$ cat config.mk
export PLATFORM = asap7
export DESIGN_NAME = spi_fl_seq
export DESIGN_NICKNAME = d
export VERILOG_FILES = /design/src/rtl/spi_fl_seq.sv
export SDC_FILE = /design/constraint.sdc
export NUM_CORES = 1
export LEC_CHECK = 0
export ABC_AREA = 1
export BUFFER_PORTS_ARGS = -buffer_cell BUFx2_ASAP7_75t_R
export CAP_MARGIN = 20
export CELL_PAD_IN_SITES_DETAIL_PLACEMENT = 0
export CELL_PAD_IN_SITES_GLOBAL_PLACEMENT = 1
export CORE_MARGIN = 1
export CORE_UTILIZATION = 47
export CORNER = TC
export DETAILED_ROUTE_END_ITERATION = 16
export GPL_TIMING_DRIVEN = 1
export PLACE_DENSITY = 0.95
export SLEW_MARGIN = 20
export SYNTH_ARGS = -nofsm -noshare
export SYNTH_HDL_FRONTEND = slang
export SYNTH_SLANG_ARGS = --single-unit
$ cat constraint.sdc
# times in ps, capacitances in fF
create_clock -name clk -period 620 [get_ports clk]
set_clock_uncertainty 20 [all_clocks]
set_input_delay 31 -clock clk [delete_from_list [all_inputs] [get_ports clk]]
set_output_delay 31 -clock clk [all_outputs]
set_load 2 [all_outputs]
$ cat src/rtl/spi_fl_seq.sv
`timescale 1ns/1ps
`default_nettype none
// ============================================================================
//  Module   : spi_fl_seq
//  Brief    : Flash operation sequencer. Expands READ / PROGRAM / ERASE
//             requests into WREN, main command and RDSR polling on the
//             spi_master_fl command interface, returning one response each.
//  Revision : 1.0 - initial release
// ============================================================================
module spi_fl_seq #(
   parameter logic [15:0] POLL_MAX = 16'd1000
) (
   input  logic        clk,
   input  logic        rst,
   input  logic        req_valid,
   output logic        req_ready,
   input  logic [1:0]  req_op,
   input  logic [23:0] req_addr,
   input  logic [31:0] req_wdata,
   output logic        resp_valid,
   output logic [31:0] resp_rdata,
   output logic        resp_err,
   output logic [31:0] m_data_in,
   output logic [23:0] m_address,
   output logic [7:0]  m_command,
   output logic [2:0]  m_commtype,
   output logic [6:0]  m_nmiso_bits,
   output logic        m_validflag,
   input  logic [31:0] m_data_out,
   input  logic        m_validflag_out,
   input  logic        m_tready
);

   typedef enum logic [2:0] {
      ST_IDLE = 3'd0,
      ST_WREN = 3'd1,
      ST_MAIN = 3'd2,
      ST_POLL = 3'd3,
      ST_RESP = 3'd4
   } state_t;

   typedef enum logic [1:0] {
      PH_ISSUE  = 2'd0,
      PH_ACCEPT = 2'd1,
      PH_DONE   = 2'd2
   } phase_t;

   localparam logic [1:0] c_OP_READ  = 2'b00;
   localparam logic [1:0] c_OP_PROG  = 2'b01;
   localparam logic [1:0] c_OP_ERASE = 2'b10;

   state_t      state_q, state_d;
   phase_t      phase_q, phase_d;
   logic [1:0]  op_q, op_d;
   logic [23:0] addr_q, addr_d;
   logic [31:0] wdata_q, wdata_d;
   logic [15:0] poll_q, poll_d;
   logic        err_q, err_d;
   logic [31:0] rdata_q, rdata_d;
   logic        cap_q, cap_d;
   logic [31:0] capdata_q, capdata_d;
   logic        vfo_q;

   logic        w_rise;
   logic        w_answer;
   logic        w_got;
   logic [31:0] w_ans_data;
   logic        w_step_done;
   logic        w_busy;

   assign w_rise      = m_validflag_out & ~vfo_q;
   assign w_answer    = ((state_q == ST_MAIN) && (op_q == c_OP_READ)) || (state_q == ST_POLL);
   assign w_got       = cap_q | w_rise;
   assign w_ans_data  = w_rise ? m_data_out : capdata_q;
   assign w_step_done = (phase_q == PH_DONE) && m_tready && (!w_answer || w_got);
   assign w_busy      = (state_q == ST_WREN) || (state_q == ST_MAIN) || (state_q == ST_POLL);

   // State and datapath registers; reset abandons any sequence immediately
   always_ff @(posedge clk or posedge rst) begin
      if (rst) begin
         state_q   <= ST_IDLE;
         phase_q   <= PH_ISSUE;
         op_q      <= 2'b00;
         addr_q    <= 24'd0;
         wdata_q   <= 32'd0;
         poll_q    <= 16'd0;
         err_q     <= 1'b0;
         rdata_q   <= 32'd0;
         cap_q     <= 1'b0;
         capdata_q <= 32'd0;
         vfo_q     <= 1'b0;
      end else begin
         state_q   <= state_d;
         phase_q   <= phase_d;
         op_q      <= op_d;
         addr_q    <= addr_d;
         wdata_q   <= wdata_d;
         poll_q    <= poll_d;
         err_q     <= err_d;
         rdata_q   <= rdata_d;
         cap_q     <= cap_d;
         capdata_q <= capdata_d;
         vfo_q     <= m_validflag_out;
      end
   end

   // Master command buses are a pure function of the current step, so they stay stable for the whole step
   always_comb begin
      req_ready    = (state_q == ST_IDLE);
      resp_valid   = (state_q == ST_RESP);
      resp_err     = (state_q == ST_RESP) & err_q;
      resp_rdata   = rdata_q;
      m_data_in    = 32'd0;
      m_address    = 24'd0;
      m_command    = 8'h00;
      m_commtype   = 3'b000;
      m_nmiso_bits = 7'd0;
      m_validflag  = w_busy && (((phase_q == PH_ISSUE) && m_tready) || (phase_q == PH_ACCEPT));
      case (state_q)
         ST_WREN: begin
            m_command  = 8'h06;
            m_commtype = 3'b000;
         end
         ST_MAIN: begin
            case (op_q)
               c_OP_READ: begin
                  m_command    = 8'h03;
                  m_commtype   = 3'b010;
                  m_address    = addr_q;
                  m_nmiso_bits = 7'd32;
               end
               c_OP_PROG: begin
                  m_command  = 8'h02;
                  m_commtype = 3'b100;
                  m_address  = addr_q;
                  m_data_in  = wdata_q;
               end
               c_OP_ERASE: begin
                  m_command  = 8'h20;
                  m_commtype = 3'b101;
                  m_address  = addr_q;
               end
               default: ;
            endcase
         end
         ST_POLL: begin
            m_command    = 8'h05;
            m_commtype   = 3'b001;
            m_nmiso_bits = 7'd8;
         end
         default: ;
      endcase
   end

   // Sequencing: top-level step selection plus the issue/accept/done handshake within each step
   always_comb begin
      state_d   = state_q;
      phase_d   = phase_q;
      op_d      = op_q;
      addr_d    = addr_q;
      wdata_d   = wdata_q;
      poll_d    = poll_q;
      err_d     = err_q;
      rdata_d   = rdata_q;
      cap_d     = cap_q;
      capdata_d = capdata_q;

      // Answer data is latched only on the rising edge of validflag_out while waiting for it
      if (w_busy && (phase_q == PH_DONE) && w_answer && w_rise) begin
         cap_d     = 1'b1;
         capdata_d = m_data_out;
      end

      case (state_q)
         ST_IDLE: begin
            if (req_valid) begin
               op_d    = req_op;
               addr_d  = req_addr;
               wdata_d = req_wdata;
               err_d   = 1'b0;
               poll_d  = 16'd0;
               phase_d = PH_ISSUE;
               cap_d   = 1'b0;
               case (req_op)
                  c_OP_READ:  state_d = ST_MAIN;
                  c_OP_PROG,
                  c_OP_ERASE: state_d = ST_WREN;
                  default: begin
                     state_d = ST_RESP;
                     err_d   = 1'b1;
                  end
               endcase
            end
         end
         ST_WREN, ST_MAIN, ST_POLL: begin
            case (phase_q)
               PH_ISSUE: begin
                  if (m_tready) begin
                     phase_d = PH_ACCEPT;
                     if (state_q == ST_POLL) begin
                        poll_d = poll_q + 16'd1;
                     end
                  end
               end
               PH_ACCEPT: begin
                  if (!m_tready) begin
                     phase_d = PH_DONE;
                  end
               end
               PH_DONE: begin
                  if (w_step_done) begin
                     phase_d = PH_ISSUE;
                     cap_d   = 1'b0;
                     if (state_q == ST_WREN) begin
                        state_d = ST_MAIN;
                     end else if (state_q == ST_MAIN) begin
                        if (op_q == c_OP_READ) begin
                           rdata_d = w_ans_data;
                           state_d = ST_RESP;
                        end else begin
                           poll_d  = 16'd0;
                           state_d = ST_POLL;
                        end
                     end else begin
                        // WIP is bit 0 of the status byte, which arrives in the top byte
                        if (!w_ans_data[24]) begin
                           state_d = ST_RESP;
                        end else if (poll_q >= POLL_MAX) begin
                           err_d   = 1'b1;
                           state_d = ST_RESP;
                        end
                     end
                  end
               end
               default: phase_d = PH_ISSUE;
            endcase
         end
         ST_RESP: begin
            state_d = ST_IDLE;
         end
         default: begin
            state_d = ST_IDLE;
            phase_d = PH_ISSUE;
         end
      endcase
   end

endmodule
`default_nettype wire

==> results_dict.tcl <==
set metrics [dict create \
    r2r_setup_slack_ps 142 \
    synth_comb_area_leader "simple AND/OR/NAND/NOR gates" \
    cts_tree "done" \
    clockBufferDepth 2 \
    period_share_pct 78.03 \
    rr_worst_depth 8 \
    max-cap-violations 0 \
    nets 1583 \
    grt_pass1_wl_mm 4.223 \
    fmax_mhz 2067 \
    synth-compound-area-share_pct 17.09 \
    crit_fanout 32 \
    die-height_um 17.81 \
    path_class "register to output pin" \
    hold_path.class "input port to asynchronous set/reset pin" \
    cts_inserted_buffers 17 \
    setup_viol 0 \
    drtIter0Drc 158 \
    ys_seq_area_share_pct 47.11 \
    clkPwrFrac_pct 17.8 \
    hold_violations 5 \
    core_area_um2 246.9 \
    whs_ps -6.670 \
    pwr-share-seq_pct 34.6 \
    cp_slowest_stage_delay_ps 116 \
    r2r_start "state_q[2]$_DFFE_PP0P_" \
    num_vias 9815 \
    outcome "complete, but fails checks" \
    diodes 0 \
    gp_congestion 0.5512 \
    postCtsSetupRepairBufs 0 \
    maxSlewHeadroom_pct 22.04 \
    synth_area_um2 117.5 \
    tightest_slew_ps 249.5 \
    start_util_pct 47.57 \
    clk_latency_ps 85 \
    drive_above_1_share_pct 42.37 \
    cp-start-kind "register" \
    end_kind "output pin" \
    violations "hold timing" \
    row_count 58 \
    nFillCells 1215 \
    first_global_vias 9073 \
    drc 0 \
    crit_arrival_ps 433 \
    final_max_slew_viol_count 0 \
    synthCells 868 \
    h-tree-depth 4 \
    comb_power_share_pct 47.7 \
    io-pin-count 205 \
    power_density_mw_per_mm2 8950 \
    yosysUniqueCellTypes 33 \
    dpl.hpwl_mm 1.624 \
    clk_pin_slew_worst_paths_ps 19 \
    ant_nets 0 \
    drt-total-wl_mm 2.684 \
    port_buffers 195 \
    r2r_end "phase_q[1]$_DFFE_PP0P_" \
    power_mw 1.477 \
    crit_family "simple AND/OR/NAND/NOR gates" \
    first_pass_iters 4 \
    root_buffer "BUFx4" \
    design.die.area_um2 317.2 \
    crit_buf_inv 2 \
    ys_ff_latch 146 \
    cts_sinks 146 \
    synth_warnings 1 \
    routedWlPerCell_um 1.660 \
    grt-ovfl-total 0 \
    crit_slowest_cell "AND3x1" \
    via_per_inst 6.070 \
    die_x_um 17.81 \
    synth_simple_gate_area_share_pct 24.90 \
    setup-tns-final_ps 0 \
    grt.total_usage_pct 9.978 \
    worstPathRequired_ps 569 \
    switching_share_pct 39.07 \
    path_cells "INVx2 -> NAND2x1 -> NOR2x1 -> AND3x1 -> AND2x2 -> BUFx2" \
    leakagePower_nw 131.2 \
    worst-path-stages 6 \
    rsz0062_at_grt "no" \
    grt_max_degree 76 \
    syn_area_per_cell_um2 0.1353 \
    synth_xor_area_share_pct 1.092 \
    p_sw_uw 577.0 \
    internal-power_uw 899.7 \
    ir_worst_vdd_uv 3487 \
    period_needed_ps 483.8 \
    yosys.area_share.adder_pct 0 \
    area_growth_pct 40.46 \
]
[what timing repair did]
action / 4_1_cts / 5_1_grt
hold endpoints to repair: 203 / 137
hold buffers: 263 / 45
gates resized for setup: 0 / 0
[metal layers]
metal / wire length [um] / GRT usage, %
M6: 0 / 0
M3: 1430 / 21.09
M2: 893 / 21.57
M5: 135 / 3.714
M7: 0 / 0
M4: 224 / 2.468
[layout make-up]
cell class	instances	area, um^2	share of cell area (%)
Tie cell	155	6.780	4.109
Timing Repair Buffer	509	37.25	22.58
Sequential cell	146	55.35	33.54
Clock inverter	13	2.260	1.370
Tap cell	116	3.383	2.050
Multi-Input combinational cell	533	50.61	30.67
Inverter	126	5.730	3.473
Clock buffer	19	3.645	2.209
[cells in the final DEF (no fill, tap or decap), drive strengths merged, types with 2 or more instances in the layout]
cell type    n
AND2        67
AND3        72
AO21       161
AOI21        9
BUF        528
CKINVDC      4
DFFASRHQN  146
INV        135
NAND2       35
NAND3       16
NOR2       120
NOR3         2
OA21         3
OA211        2
OAI21       34
TIEHI      146
TIELO        9
XOR2         7
[power by group through the flow]
stage	sequential [mW]	clock [mW]	combinational, mW
floorplan	0.508	0	0.539
global placement	0.514	0	0.615
detailed placement	0.516	0	0.618
CTS	0.510	0.266	0.691
global route	0.516	0.273	0.737
finish	0.511	0.262	0.704
[worst max-delay path by stage]
stage	startpoint	to	slack, ps
floorplan	rst	addr_q[0]$_DFFE_PP0P_	174
global placement	state_q[2]$_DFFE_PP0P_	phase_q[1]$_DFFE_PP0P_	149
detailed placement	state_q[2]$_DFFE_PP0P_	phase_q[0]$_DFFE_PP0P_	144
CTS	state_q[1]$_DFFE_PP0P_	m_data_in[28]	137
global route	state_q[1]$_DFFE_PP0P_	m_data_in[9]	114
finish	state_q[1]$_DFFE_PP0P_	m_data_in[9]	136
[registers in the layout (all words and copies together) (netlist names)]
name        flops
addr_q         24
cap_q           1
capdata_q      32
err_q           1
op_q            2
phase_q         2
poll_q         16
resp_rdata     32
state_q         3
vfo_q           1
wdata_q        32
[synth_stat cells]
cell	number	share of area (%)
AO21x1	161	12
DFFASRHQNx1	146	47
INVx1	120	4.5
NOR2x1	118	8.8
AND3x1	70	5.2
AND2x2	67	5.0
BUFx2	44	2.7
OAI21x1	34	3.4
NAND2x1	32	2.4
NAND3x1	15	2.0
AOI21x1	9	0.89
BUFx6f	9	1.1
XOR2x2	7	0.96
BUFx3	5	0.37
BUFx12f	3	0.67
INVx3	3	0.19
NAND2x2	3	0.37
OA21x2	3	0.26
INVx2	2	0.099
NOR2x2	2	0.25
NOR3x1	2	0.27
OA211x2	2	0.20
AND3x2	1	0.087
AND3x4	1	0.17
AO221x1	1	0.12
AO32x1	1	0.099
AOI211x1	1	0.15
INVx5	1	0.087
NAND3x2	1	0.25
OR3x1	1	0.074
TIEHIx1	1	0.037
TIELOx1	1	0.037
XNOR2x2	1	0.14
[metrics by stage]
stage,setup slack [ps],area (um^2),util [%],hold slack (ps),instances
after global placement,149.1,136.6,55.34,17.68,1277
after floorplan,173.6,124.2,-,0.6239,1021
after CTS,137.0,161.7,65.49,-40.15,1572
final,136.2,165.0,66.82,-6.670,1617
after detailed placement,144.4,136.6,55.34,17.63,1277
after global routing,114.3,165.0,66.82,0.06456,1617
[kinds of logic after synthesis]
| group | after synthesis |
|---|---|
| xor gates and xnor gates | 8 |
| other | 2 |
| and+or+nand+nor | 313 |
| AOI/OAI and AO/OA | 212 |
| DFF | 146 |
| buffers and inverters | 187 |
[worst register-to-register path: stages, from the launching register on]
cell and delay, ps:
DFFASRHQNx1 87, INVx3 25, AOI21x1 41, AND3x4 46
AOI21x1 69, INVx1 101, NOR2x1 38, NAND2x1 16
NAND2x1 13
Note: power is estimated with default switching activity, not from simulation.
